File: src/rtl/pipeline_skid_stage.sv
// Two-entry pipeline stage (main + skid register) whose in_ready depends only on registered state.
// Optional stall statistics are enabled by defining PIPELINE_SKID_STAGE_STATS_EN.
module pipeline_skid_stage #(
    parameter int unsigned DATA_W  = 16,
    parameter int unsigned INSTR_W = 16,
    parameter int unsigned COUNT_W = 16
) (
    input  logic               clk,
    input  logic               reset,
    input  logic               flush,
    input  logic               in_valid,
    output logic               in_ready,
    input  logic               in_done,
    input  logic               in_is_dependent,
    input  logic [DATA_W-1:0]  in_result,
    input  logic [INSTR_W-1:0] in_instr,
    output logic               out_valid,
    input  logic               out_ready,
    output logic               out_done,
    output logic               out_is_dependent,
    output logic [DATA_W-1:0]  out_result,
    output logic [INSTR_W-1:0] out_instr,
    output logic               fwd_valid,
    output logic [DATA_W-1:0]  fwd_result,
    output logic [COUNT_W-1:0] stall_count
);

    localparam int unsigned PAY_W = 2 + DATA_W + INSTR_W;

    localparam logic [1:0] EMPTY = 2'd0;
    localparam logic [1:0] ONE   = 2'd1;
    localparam logic [1:0] FULL  = 2'd2;

    logic [1:0]       state_q, state_d;
    logic [PAY_W-1:0] main_q, main_d;
    logic [PAY_W-1:0] skid_q, skid_d;
    logic [PAY_W-1:0] in_word;
    logic             accept;
    logic             deliver;

    assign in_word  = {in_done, in_is_dependent, in_result, in_instr};
    assign in_ready = (state_q != FULL);
    assign out_valid = (state_q != EMPTY);
    assign accept   = in_valid && in_ready;
    assign deliver  = out_valid && out_ready;

    assign {out_done, out_is_dependent, out_result, out_instr} = main_q;

    assign fwd_valid  = out_valid && out_done && out_is_dependent;
    assign fwd_result = fwd_valid ? out_result : '0;

    always_comb begin
        state_d = state_q;
        main_d  = main_q;
        skid_d  = skid_q;
        if (flush) begin
            state_d = EMPTY;
            main_d  = '0;
            skid_d  = '0;
        end else begin
            case (state_q)
                EMPTY: begin
                    if (accept) begin
                        main_d  = in_word;
                        state_d = ONE;
                    end
                end
                ONE: begin
                    if (accept && deliver) begin
                        main_d = in_word;
                    end else if (accept) begin
                        skid_d  = in_word;
                        state_d = FULL;
                    end else if (deliver) begin
                        state_d = EMPTY;
                    end
                end
                FULL: begin
                    // in_ready is low here, so only a delivery can move data.
                    if (deliver) begin
                        main_d  = skid_q;
                        skid_d  = '0;
                        state_d = ONE;
                    end
                end
                default: begin
                    state_d = EMPTY;
                    main_d  = '0;
                    skid_d  = '0;
                end
            endcase
        end
    end

    always_ff @(posedge clk or negedge reset) begin
        if (!reset) begin
            state_q <= EMPTY;
            main_q  <= '0;
            skid_q  <= '0;
        end else begin
            state_q <= state_d;
            main_q  <= main_d;
            skid_q  <= skid_d;
        end
    end

`ifdef PIPELINE_SKID_STAGE_STATS_EN
    localparam logic [COUNT_W-1:0] CNT_INC = {{(COUNT_W-1){1'b0}}, 1'b1};

    logic [COUNT_W-1:0] stall_q;

    always_ff @(posedge clk or negedge reset) begin
        if (!reset) begin
            stall_q <= '0;
        end else if (flush) begin
            stall_q <= '0;
        end else if (out_valid && !out_ready && (stall_q != '1)) begin
            stall_q <= stall_q + CNT_INC;
        end
    end

    assign stall_count = stall_q;
`else
    assign stall_count = '0;
`endif

endmodule

File: config.mk
export PLATFORM = ihp-sg13g2
export DESIGN_NAME = pipeline_skid_stage
export DESIGN_NICKNAME = d
export VERILOG_FILES = /design/src/rtl/pipeline_skid_stage.sv
export SDC_FILE = /design/constraint.sdc
export NUM_CORES = 1
export LEC_CHECK = 0
export ABC_CLOCK_PERIOD_IN_PS = 2000
export BUFFER_PORTS_ARGS = -buffer_cell sg13g2_buf_2
export CELL_PAD_IN_SITES_DETAIL_PLACEMENT = 1
export CELL_PAD_IN_SITES_GLOBAL_PLACEMENT = 1
export CORE_UTILIZATION = 45
export DETAILED_ROUTE_END_ITERATION = 8
export GPL_TIMING_DRIVEN = 0
export PLACE_DENSITY = 0.88
export RECOVER_POWER = 100
export REMOVE_ABC_BUFFERS = 1
export SETUP_SLACK_MARGIN = 0.3
export SLEW_MARGIN = 20
export SYNTH_ARGS = -nofsm -noshare
export SYNTH_HDL_FRONTEND = slang
export SYNTH_SLANG_ARGS = --single-unit
File: constraint.sdc
create_clock -name clk -period 2 [get_ports clk]
set_input_delay 0.4 -clock clk [delete_from_list [all_inputs] [get_ports clk]]
set_output_delay 0.4 -clock clk [all_outputs]
set_load 0.1 [all_outputs]
=== Word level (Yosys, flattened, before mapping) ===
Cells that the tools add are included.

* Bits in registers: 70
* Output and inout port bits: 69
* Word-level logic and storage cells: 40
* Bits of input ports: 39

* Reductions and logical operators: 10
* Mux-type cells: 17
* Eq/ne operators: 10

{| class="wikitable"
|+ Operators with widths
! kind !! number
|-
| two-way mux 34 bit || 7
|-
| case mux 34 bit (3 select lines) || 2
|-
| two-way mux 16 bit || 1
|-
| != test 3 bit (second input constant) || 5
|-
| two-way mux 2 bit || 6
|-
| AND reduction 4 bit || 2
|-
| case mux 2 bit (3 select lines) || 1
|-
| logical AND 1 bit || 5
|-
| != test 2 bit (second input constant) || 2
|-
| != test 4 bit (second input constant) || 1
|-
| AND reduction 3 bit || 1
|-
| equality test 2 x 1 -> 1 bit (second input constant) || 1
|-
| equality test 2 bit (second input constant) || 1
|-
| logical NOT 2 bit || 1
|-
| nonzero test 2 bit || 1
|}

=== Logic depth before layout (Yosys ltp) ===
Gate-level depths: netlist (run 1).

* Depth in word-level cells: 7
* Gate-level depth with buffers: 6
* Depth with buffers taken out: 4

=== Least setup slack after synthesis (run 1) ===
Ideal clock, no wire load.

* Kind: register -> output
* From: register state_q[1]
* To: output port fwd_result[10]
* Stages on the path, launching flop included: 6
* Arrival: 1,616 ps
* Buffers on the path: 2
* Slack: -16 ps
* Required time: 1,600 ps
* Cell sequence: dfrbpq_1 or2_1 and3_1 buf_1 buf_2 and2_1

* Cells in the longest elaborated chain, start to end: 4

{| class="wikitable"
|+ Ends and longest elaborated chain
! item !! line !! source
|-
| from (decl) || 34 || <nowiki>logic [1:0] state_q, state_d;</nowiki>
|-
| from (signal assigned) || 101 || <nowiki>state_q <= state_d;</nowiki>
|-
| nonzero test 2 bit || 43 || <nowiki>assign out_valid = (state_q != EMPTY);</nowiki>
|-
| named net out_valid || 17 || <nowiki>output logic out_valid,</nowiki>
|-
| logical AND 1 bit (2 in a row) || 49 || <nowiki>assign fwd_valid = out_valid && out_done && out_is_dependent;</nowiki>
|-
| named net fwd_valid || 23 || <nowiki>output logic fwd_valid,</nowiki>
|-
| two-way mux 16 bit || 50 || <nowiki>assign fwd_result = fwd_valid ? out_result : '0;</nowiki>
|-
| to (decl) || 24 || <nowiki>output logic [DATA_W-1:0] fwd_result,</nowiki>
|}

The timed path passes the listed nets, and every way through them passes these cells.

=== Worst setup path in the final report (run 1) ===
* From: register state_q[1]
* To: output port fwd_result[5]

* Cells in the longest elaborated chain, start to end: 4

{| class="wikitable"
|+ Ends and longest elaborated chain
! item !! line
|-
| nonzero test 2 bit || 43
|-
| logical AND 1 bit (2 in a row) || 49
|-
| two-way mux 16 bit || 50
|}

Every way passes these cells.

==> results.sh, run 1 <==
export IMPL_status="finished, violations left"
export IMPL_violations="max-fanout violations"
export IMPL_post_place_ws_ns=0.0480
export IMPL_route_metal3_wl_um=6320
export IMPL_cellPowerDensity_nw_per_um2=483
export IMPL_grt_start_max_net_pins=17
export IMPL_seqPwrFrac_pct=56.8
export IMPL_routed_via_density=6.06
export IMPL_peakVddDrop_mv=5.48
export IMPL_path_clk_slew_ns=0.03
export IMPL_hp_class="in -> reg"
export IMPL_drtPass1Iterations=4
export IMPL_wire_per_inst_um=32.1
export IMPL_nNetsFinal=491
export IMPL_worst_ep_required_time_ns=1.60
export IMPL_root_buffer="buf_4"
export IMPL_finalHoldViolCount=0
export IMPL_drcViolationCount=0
export IMPL_path_depth=5
export IMPL_ant_nets=0
export IMPL_reg2reg_depth=9
export IMPL_p_int_mw=2.75
export IMPL_layout_cells_most_common="buf_1"
export IMPL_synthToLayoutAreaGrowth_pct=21.8
export IMPL_ios=108
export IMPL_setup_viol=0
export IMPL_clock_latency_ns=0.33
export IMPL_p_clk_share_pct=28.1
export IMPL_wl_um=14800
export IMPL_overflow=0
export IMPL_slew_limit_headroom_pct=82.6
export IMPL_fp_dieW_um=152
export IMPL_drive_above_1_share_pct=16.1
export IMPL_min_path_cells=2
export IMPL_max_stage_delay_ns=0.25
export IMPL_synthCells=319
export IMPL_nWellTaps=0
export IMPL_synthesis_area_um2=6130
export IMPL_rsz0062_at_grt="yes"
export IMPL_path_class="reg -> out"
export IMPL_worstMarginPinSlew_ns=0.436
export IMPL_cp_max_fo=8
export IMPL_clkSinkCount=70
export IMPL_rows=30
export IMPL_wl_metal2_um=8120
export IMPL_cts_path_max_buffers=2
export IMPL_path_buf_inv=2
export IMPL_dp_cells=431
export IMPL_finalWorstSetupSlack_ns=0.238
export IMPL_max_cap_violations=0
export IMPL_fin_cells=460
export IMPL_p_comb_share_pct=15.1
export IMPL_p_sw_mw=0.855
export IMPL_cts_tree="done"
export IMPL_drv_fanout=1
export IMPL_yosysUniqueCellTypes=23
export IMPL_antenna_cells=0
export IMPL_gp_congestion=0.530
export IMPL_grt_first_pass_wirelength_um=22600
export IMPL_dp_hpwl_um=11100
export IMPL_cellLeakagePower_nw=362
export IMPL_die_area_um2=23000
export IMPL_cp_end_kind="output pin"
export IMPL_grt_util_all_layers_pct=8.83
export IMPL_dr_total_vias=2787
export IMPL_final_cell_mix="buf_1, dfrbpq_1, and2_1"
export IMPL_synth_area_per_cell_um2=19.2
export IMPL_io_buffers=91
export IMPL_clock_skew_ns=0.00319
export IMPL_yosysWarningCount=1
export IMPL_final_util_pct=56.7
export IMPL_fin_hold_ws_ns=0.220
export IMPL_antenna_found_initial=0
export IMPL_first_global_vias=3112
export IMPL_fin_crit_sh_pct=88.1
export IMPL_period_needed_ns=1.76
export IMPL_drv_slew=0
export IMPL_htreeDepth=4
export IMPL_start_util_pct=46.5
export IMPL_ys_seq_elements=70
export IMPL_crit_chain="or2_1 -> and3_2 -> buf_1 -> and2_1 -> buf_8"
export IMPL_cts_inserted_buffers=17
export IMPL_first_iter_violations=193
export IMPL_cp_top_family="simple AND/OR/NAND/NOR gates"
export IMPL_cp_slowest_cell="dfrbpq_1"
export IMPL_p_sw_share_pct=23.7
export IMPL_max_freq_ghz=0.567
export IMPL_seq_area_frac_synth_pct=56.0
export IMPL_wl_metal4_um=304
export IMPL_core_area_um2=13200
export IMPL_start_kind="flip-flop"
export IMPL_total_power_mw=3.60
export IMPL_fp_dieH_um=152
export IMPL_cp_arrival_ns=1.36
-- cell families after synthesis --
| family | synth area share (%) |
|---|---|
| buffers and inverters | 8.00 |
| and+or+nand+nor | 13.3 |
| other | 0.119 |
| xor gates and xnor gates | 0.237 |
| muxes | 10.1 |
| DFF | 56.0 |
| AOI/OAI and AO/OA | 12.2 |
-- what timing repair did --
action	in CTS	in global routing
setup buffers	0	2
pin swaps	0	1
gates resized for setup	23	16
hold buffers	0	0
cloned	0	0
endpoints found under the setup margin	24	30
-- metal layers --
layer   part of all wire (%)  vias to the layer above  track usage, %
Metal5                     0                        -               0
Metal4                   2.1                        0               0
Metal3                    43                       47            13.5
Metal2                    55                     1339            23.0
Metal1                     -                     1401               -
-- sequential cells by signal (all words and copies together), names as in the netlist --
| name | count |
|---|---|
| main_q | 34 |
| skid_q | 34 |
| state_q | 2 |
-- path summary, 6_finish.rpt --
| kind | slack, ns | endpoint | from |
|---|---|---|---|
| worst max register to register | 0.34 | skid_q[19]$_DFFE_PN0P_ | state_q[1]$_DFFE_PN0P_ |
| max in group asynchronous | 0.95 | main_q[33]$_DFFE_PN0P_ | reset |
| worst min-delay path | 0.22 | state_q[1]$_DFFE_PN0P_ | out_ready |
| worst min register to register | 0.29 | main_q[5]$_DFFE_PN0P_ | main_q[5]$_DFFE_PN0P_ |
| worst max-delay path | 0.24 | fwd_result[5] | state_q[1]$_DFFE_PN0P_ |
| min in group asynchronous | 0.43 | skid_q[11]$_DFFE_PN0P_ | reset |
-- synth_stat cells --
library cell | n | area share (%)
o21ai_1 | 34 | 5.0
mux2_1 | 34 | 10
xnor2_1 | 1 | 0.24
and3_1 | 1 | 0.21
nand2_1 | 33 | 3.9
buf_8 | 9 | 3.5
nor2_2 | 1 | 0.18
a21o_1 | 2 | 0.41
and2_1 | 51 | 7.6
a21oi_1 | 2 | 0.30
dfrbpq_1 | 70 | 56
buf_1 | 17 | 2.0
nor2b_1 | 4 | 0.59
a21oi_2 | 1 | 0.24
nand2b_1 | 2 | 0.30
a221oi_1 | 1 | 0.24
nor3_1 | 2 | 0.30
buf_2 | 12 | 1.8
tielo | 1 | 0.12
a22oi_1 | 34 | 6.0
inv_1 | 3 | 0.27
or2_1 | 2 | 0.30
buf_4 | 2 | 0.47
-- cell type report --
cell class | count | area, µm²
sequential | 70 | 3430
clock inverter | 10 | 54.4
clock buffer | 17 | 392
inverter | 3 | 16.3
multi-input combinational | 205 | 2200
timing repair buffer | 139 | 1260
fill | 865 | 5710
tie | 16 | 116
-- power groups by stage --
stage | clock (mW) | combinational (mW) | sequential [mW]
5_1_grt | 1.09 | 0.577 | 2.05
3_3_place_gp | 0 | 0.536 | 2.06
3_5_place_dp | 0 | 0.557 | 2.06
6_report | 1.01 | 0.545 | 2.05
4_1_cts | 1.03 | 0.560 | 2.05
2_1_floorplan | 0 | 0.201 | 2.26
-- per-stage QoR --
step	TNS, ns	instance area [µm²]
final	0	7460
after detailed placement	0	6920
after floorplan	-37.89	5760
after global placement	-86.76	6590
after global routing	0	7460
after CTS	0	7480
No activity file was read; power rests on OpenSTA's default activity.
==> run 2: changes to the inputs <==
Settings changed: GPL_TIMING_DRIVEN 0 to not set.
==> run 2 against run 1 <==
  * The run still ends with max-fanout violations unresolved
  * Utilization fell by 0.44 points
  * Non-clock buffer count fell by 3
  * Setup slack improved by 0.016 ns
  * Power fell by 0.38%
  * Routed wire length fell by 9.8%
  * Final cell count fell by 0.65%
  * Worst hold slack improved by 0.0077 ns
  * Largest cell class unchanged
==> results.sh, run 2 (same netlist as run 1, synthesis figures left out) <==
export IMPL_fin_crit_sh_pct=87.3
export IMPL_cellLeakagePower_nw=360
export IMPL_holdBufCountCts=0
export IMPL_path_clk_slew_ns=0.03
export IMPL_start_kind="flip-flop"
export IMPL_peakVddDrop_mv=8.73
export IMPL_wl_um=13300
export IMPL_use_metal2_pct=20.6
export IMPL_reg_largest_list="main_q x34, skid_q x34, state_q x2"
export IMPL_layout_cells_most_common="buf_1"
export IMPL_htreeDepth=4
export IMPL_cellPowerDensity_nw_per_um2=485
export IMPL_cts_inserted_buffers=17
export IMPL_drv_fanout=1
export IMPL_max_cap_violations=0
export IMPL_fin_cells=457
export IMPL_cts_tree="done"
export IMPL_first_global_vias=3025
export IMPL_min_path_cells=2
export IMPL_antenna_cells=0
export IMPL_drtPass1Iterations=4
export IMPL_grt_first_pass_wirelength_um=20800
export IMPL_start_util_pct=46.5
export IMPL_total_power_mw=3.59
export IMPL_gp_congestion=0.526
export IMPL_drive_above_1_share_pct=16.4
export IMPL_overflow=0
export IMPL_clock_skew_ns=0.00378
export IMPL_first_iter_violations=140
export IMPL_nWellTaps=0
export IMPL_routed_via_density=5.81
export IMPL_drcViolationCount=0
export IMPL_crit_chain="or2_1 -> and3_2 -> buf_1 -> buf_1"
export IMPL_grt_util_all_layers_pct=8.02
export IMPL_grtUsagemetal4_pct=0.118
export IMPL_fp_dieH_um=152
export IMPL_period_needed_ns=1.75
export IMPL_fp_dieW_um=152
export IMPL_io_buffers=91
export IMPL_dp_hpwl_um=10400
export IMPL_root_buffer="buf_4"
export IMPL_cts_path_max_buffers=2
export IMPL_cp_max_fo=8
export IMPL_antenna_found_initial=0
export IMPL_cp_end_kind="output pin"
export IMPL_worst_ep_required_time_ns=1.60
export IMPL_final_cell_mix="buf_1, dfrbpq_1, and2_1"
export IMPL_cp_slowest_cell="buf_1"
export IMPL_clock_latency_ns=0.33
export IMPL_path_class="reg -> out"
export IMPL_max_freq_ghz=0.573
export IMPL_rows=30
export IMPL_cp_arrival_ns=1.35
export IMPL_ant_nets=0
export IMPL_slew_limit_headroom_pct=83.0
export IMPL_core_area_um2=13200
export IMPL_hp_class="in -> reg"
export IMPL_setup_viol=0
export IMPL_worstMarginPinSlew_ns=0.427
export IMPL_drv_slew=0
export IMPL_status="finished, violations left"
export IMPL_critPathMostFrequentCell="buf_1"
export IMPL_dr_total_vias=2655
export IMPL_post_place_ws_ns=0.426
export IMPL_die_area_um2=23000
export IMPL_grt_busiest_layer="Metal2"
export IMPL_reg2reg_depth=6
export IMPL_dp_cells=429
export IMPL_fin_setup_tns_ns=0
export IMPL_clkSinkCount=70
export IMPL_nNetsFinal=488
export IMPL_synthToLayoutAreaGrowth_pct=20.9
export IMPL_finalHoldViolCount=0
export IMPL_ios=108
export IMPL_final_util_pct=56.2
export IMPL_grt_start_max_net_pins=17
export IMPL_rsz0062_at_grt="yes"
export IMPL_violations="max-fanout violations"
export IMPL_finalWorstSetupSlack_ns=0.253
export IMPL_grt_use_metal3_pct=12.3
export IMPL_wire_per_inst_um=29.1
export IMPL_max_stage_delay_ns=0.34
[run 2: cell count changes in the layout (fill, tap and decap cells not counted)]
| cell | delta |
|---|---|
| buf_1 | -5 |
| a21oi_2 | -1 |
| buf_2 | +5 |
| buf_4 | -1 |
| buf_8 | -2 |
| a21oi_1 | +1 |
[run 2: report_power, final]
part           switching (mW)  total, mW  internal (mW)
clock                   0.394       1.01          0.617
combinational           0.412      0.534          0.123
sequential             0.0363       2.05           2.01
total                   0.842       3.59           2.75
[run 2: per-layer routing]
layer   part of all wire (%)  wire, µm
Metal5                     0         0
Metal4                   2.0       263
Metal3                    42      5580
Metal2                    56      7470
[run 2: final cells by class]
class,count,area (µm²)
clock buffers,17,392
clock inverters,10,54.4
fillers,898,5770
inverters,3,16.3
multi-input cells,205,2190
flip-flops and latches,70,3430
tie cells,16,116
repair buffers,136,1210
[run 2: repair_timing]
action / in CTS / in global routing
pin swaps: 0 / 1
setup endpoints to repair: 13 / 13
setup buffers: 0 / 1
resized for setup: 18 / 15
[run 2: worst paths after layout]
kind / startpoint / endpoint / slack (ns)
worst min register to register: main_q[1]$_DFFE_PN0P_ / main_q[1]$_DFFE_PN0P_ / 0.28
max in group asynchronous: reset / skid_q[26]$_DFFE_PN0P_ / 1.06
worst max-delay path: state_q[1]$_DFFE_PN0P_ / fwd_valid / 0.25
worst min-delay path: out_ready / state_q[1]$_DFFE_PN0P_ / 0.23
worst max register to register: state_q[1]$_DFFE_PN0P_ / main_q[17]$_DFFE_PN0P_ / 0.38
min in group asynchronous: reset / main_q[11]$_DFFE_PN0P_ / 0.40
[run 2: stage by stage]
step           area, µm²  hold WS, ns
2_1_floorplan       5760        0.300
3_3_place_gp        6910        0.273
3_5_place_dp        6910        0.278
4_1_cts             7440        0.218
5_1_grt             7400        0.208
6_report            7400        0.228
[run 2: critical path, delay by kind of cell (launching register included)]
family,cells,cell delay (ns)
buffers and inverters,2,0.43
and+or+nand+nor,2,0.32
DFF,1,0.26
==> run 3: changes to the inputs <==
Settings changed: ABC_CLOCK_PERIOD_IN_PS 2000 to 1490, CORE_UTILIZATION 45 to 38, PLACE_DENSITY 0.88 to 0.79.
Clock period 2 ns to 1.49 ns, I/O delays scaled along.
==> run 3 against run 2 <==
  * The run still ends with max-fanout violations unresolved
  * Critical path depth is 1 higher
  * Highest routed layer unchanged
  * Global-route usage fell by 0.89 points
  * First-iteration DRC count down 5.7%
  * Register-to-register slack got worse by 0.32 ns
  * Final cell count is 9.6% higher
  * Combinational power increased by 49%
==> results.sh, run 3 (same netlist as run 1, synthesis figures left out) <==
export IMPL_final_util_pct=53.0
export IMPL_total_power_mw=4.91
export IMPL_n_fill_cell=1035
export IMPL_rsz0062_at_grt="yes"
export IMPL_rows=33
export IMPL_root_buffer="buf_4"
export IMPL_reg_largest_list="main_q x34, skid_q x34, state_q x2"
export IMPL_synthToLayoutAreaGrowth_pct=36.3
export IMPL_holdBufCountCts=0
export IMPL_fin_setup_tns_ns=0
export IMPL_drcViolationCount=0
export IMPL_cellPowerDensity_nw_per_um2=589
export IMPL_nNetsFinal=532
export IMPL_overflow=0
export IMPL_wl_metal2_um=8530
export IMPL_cp_arrival_ns=1.17
export IMPL_finalHoldViolCount=0
export IMPL_fin_crit_sh_pct=98.3
export IMPL_worst_ep_required_time_ns=1.19
export IMPL_antenna_cells=0
export IMPL_wire_per_inst_um=29.0
export IMPL_worstMarginPinSlew_ns=0.437
export IMPL_htreeDepth=4
export IMPL_path_class="reg -> out"
export IMPL_wl_um=14500
export IMPL_cp_max_fo=8
export IMPL_cts_path_max_buffers=2
export IMPL_dp_hpwl_um=10500
export IMPL_core_area_um2=15700
export IMPL_start_util_pct=38.9
export IMPL_wl_metal4_um=251
export IMPL_max_stage_delay_ns=0.22
export IMPL_antenna_found_initial=0
export IMPL_fp_dieW_um=162
export IMPL_slew_limit_headroom_pct=82.6
export IMPL_period_needed_ns=1.47
export IMPL_start_kind="flip-flop"
export IMPL_route_metal3_wl_um=5760
export IMPL_first_global_vias=3000
export IMPL_drv_slew=0
export IMPL_ios=108
export IMPL_clock_latency_ns=0.33
export IMPL_violations="max-fanout violations"
export IMPL_status="finished, violations left"
export IMPL_fin_hold_ws_ns=0.130
export IMPL_path_clk_slew_ns=0.03
export IMPL_cellLeakagePower_nw=483
export IMPL_clock_skew_ns=0.00450
export IMPL_cp_end_kind="output pin"
export IMPL_post_place_ws_ns=0.102
export IMPL_max_freq_ghz=0.682
export IMPL_hp_class="in -> reg"
export IMPL_drv_fanout=1
export IMPL_setup_viol=0
export IMPL_peakVddDrop_mv=7.40
export IMPL_cp_slowest_cell="and3_2"
export IMPL_first_iter_violations=132
export IMPL_grt_start_max_net_pins=17
export IMPL_fp_dieH_um=162
export IMPL_routed_via_density=5.63
export IMPL_gp_congestion=0.498
export IMPL_crit_chain="or2_1 -> and3_2 -> buf_2 -> and2_1 -> buf_8"
export IMPL_layout_cells_most_common="buf_1"
export IMPL_io_buffers=91
export IMPL_drtPass1Iterations=4
export IMPL_dr_total_vias=2820
export IMPL_cts_tree="done"
export IMPL_cts_inserted_buffers=17
export IMPL_die_area_um2=26200
export IMPL_max_cap_violations=0
export IMPL_final_cell_mix="buf_1, dfrbpq_1, buf_2"
export IMPL_grt_util_all_layers_pct=7.13
export IMPL_routed_top_layer="Metal4"
export IMPL_grt_first_pass_wirelength_um=21300
export IMPL_drive_above_1_share_pct=22.8
export IMPL_clkSinkCount=70
export IMPL_finalWorstSetupSlack_ns=0.0247
export IMPL_ant_nets=0
export IMPL_nWellTaps=0
==> run 3: stage by stage <==
stage	instances	instance area (µm²)
after CTS	475	8120
final	501	8350
after global placement	438	7350
after global routing	501	8350
after floorplan	294	5760
after detailed placement	438	7350
==> run 3: path summary, 6_finish.rpt <==
path,start,to,slack (ns),depth (start not counted)
setup / recovery,state_q[1]$_DFFE_PN0P_,fwd_result[13],0.02,5
hold / removal,out_ready,state_q[1]$_DFFE_PN0P_,0.13,2
setup reg to reg,state_q[0]$_DFFE_PN0P_,skid_q[7]$_DFFE_PN0P_,0.06,9
hold reg to reg,main_q[3]$_DFFE_PN0P_,main_q[3]$_DFFE_PN0P_,0.29,2
max in group asynchronous,reset,main_q[29]$_DFFE_PN0P_,0.66,3
min in group asynchronous,reset,skid_q[8]$_DFFE_PN0P_,0.28,1
==> run 3: final cells by class <==
cell class	instances	area (µm²)	share of cell area, %
inverters	3	18.1	0.217
repair buffers	180	2100	25.1
multi-input cells	205	2240	26.8
clock inverters	10	54.4	0.652
tie cells	16	116	1.39
clock buffers	17	392	4.69
flip-flops and latches	70	3430	41.1
==> run 3: what timing repair did <==
item,CTS,global route
pin swaps,2,9
resized for setup,50,68
setup buffers,10,26
endpoints found under the setup margin,58,72
gates cloned,0,0
==> run 3: layer usage <==
metal | track usage [%] | vias up
Metal3 | 10.5 | 38
Metal1 | - | 1484
Metal5 | 0 | -
Metal2 | 19.1 | 1298
Metal4 | 0 | 0
==> run 3: report_power, final <==
part / internal [mW] / total, mW / switching (mW)
clock network: 0.829 / 1.37 / 0.545
registers: 2.70 / 2.75 / 0.0489
logic: 0.218 / 0.793 / 0.575
total: 3.74 / 4.91 / 1.17
==> run 3: worst max-delay path, delay by kind of cell, from the launching register on <==
kind | cells | cell delay [ns]
buf+inv | 2 | 0.24
flops | 1 | 0.18
simple gates | 3 | 0.41
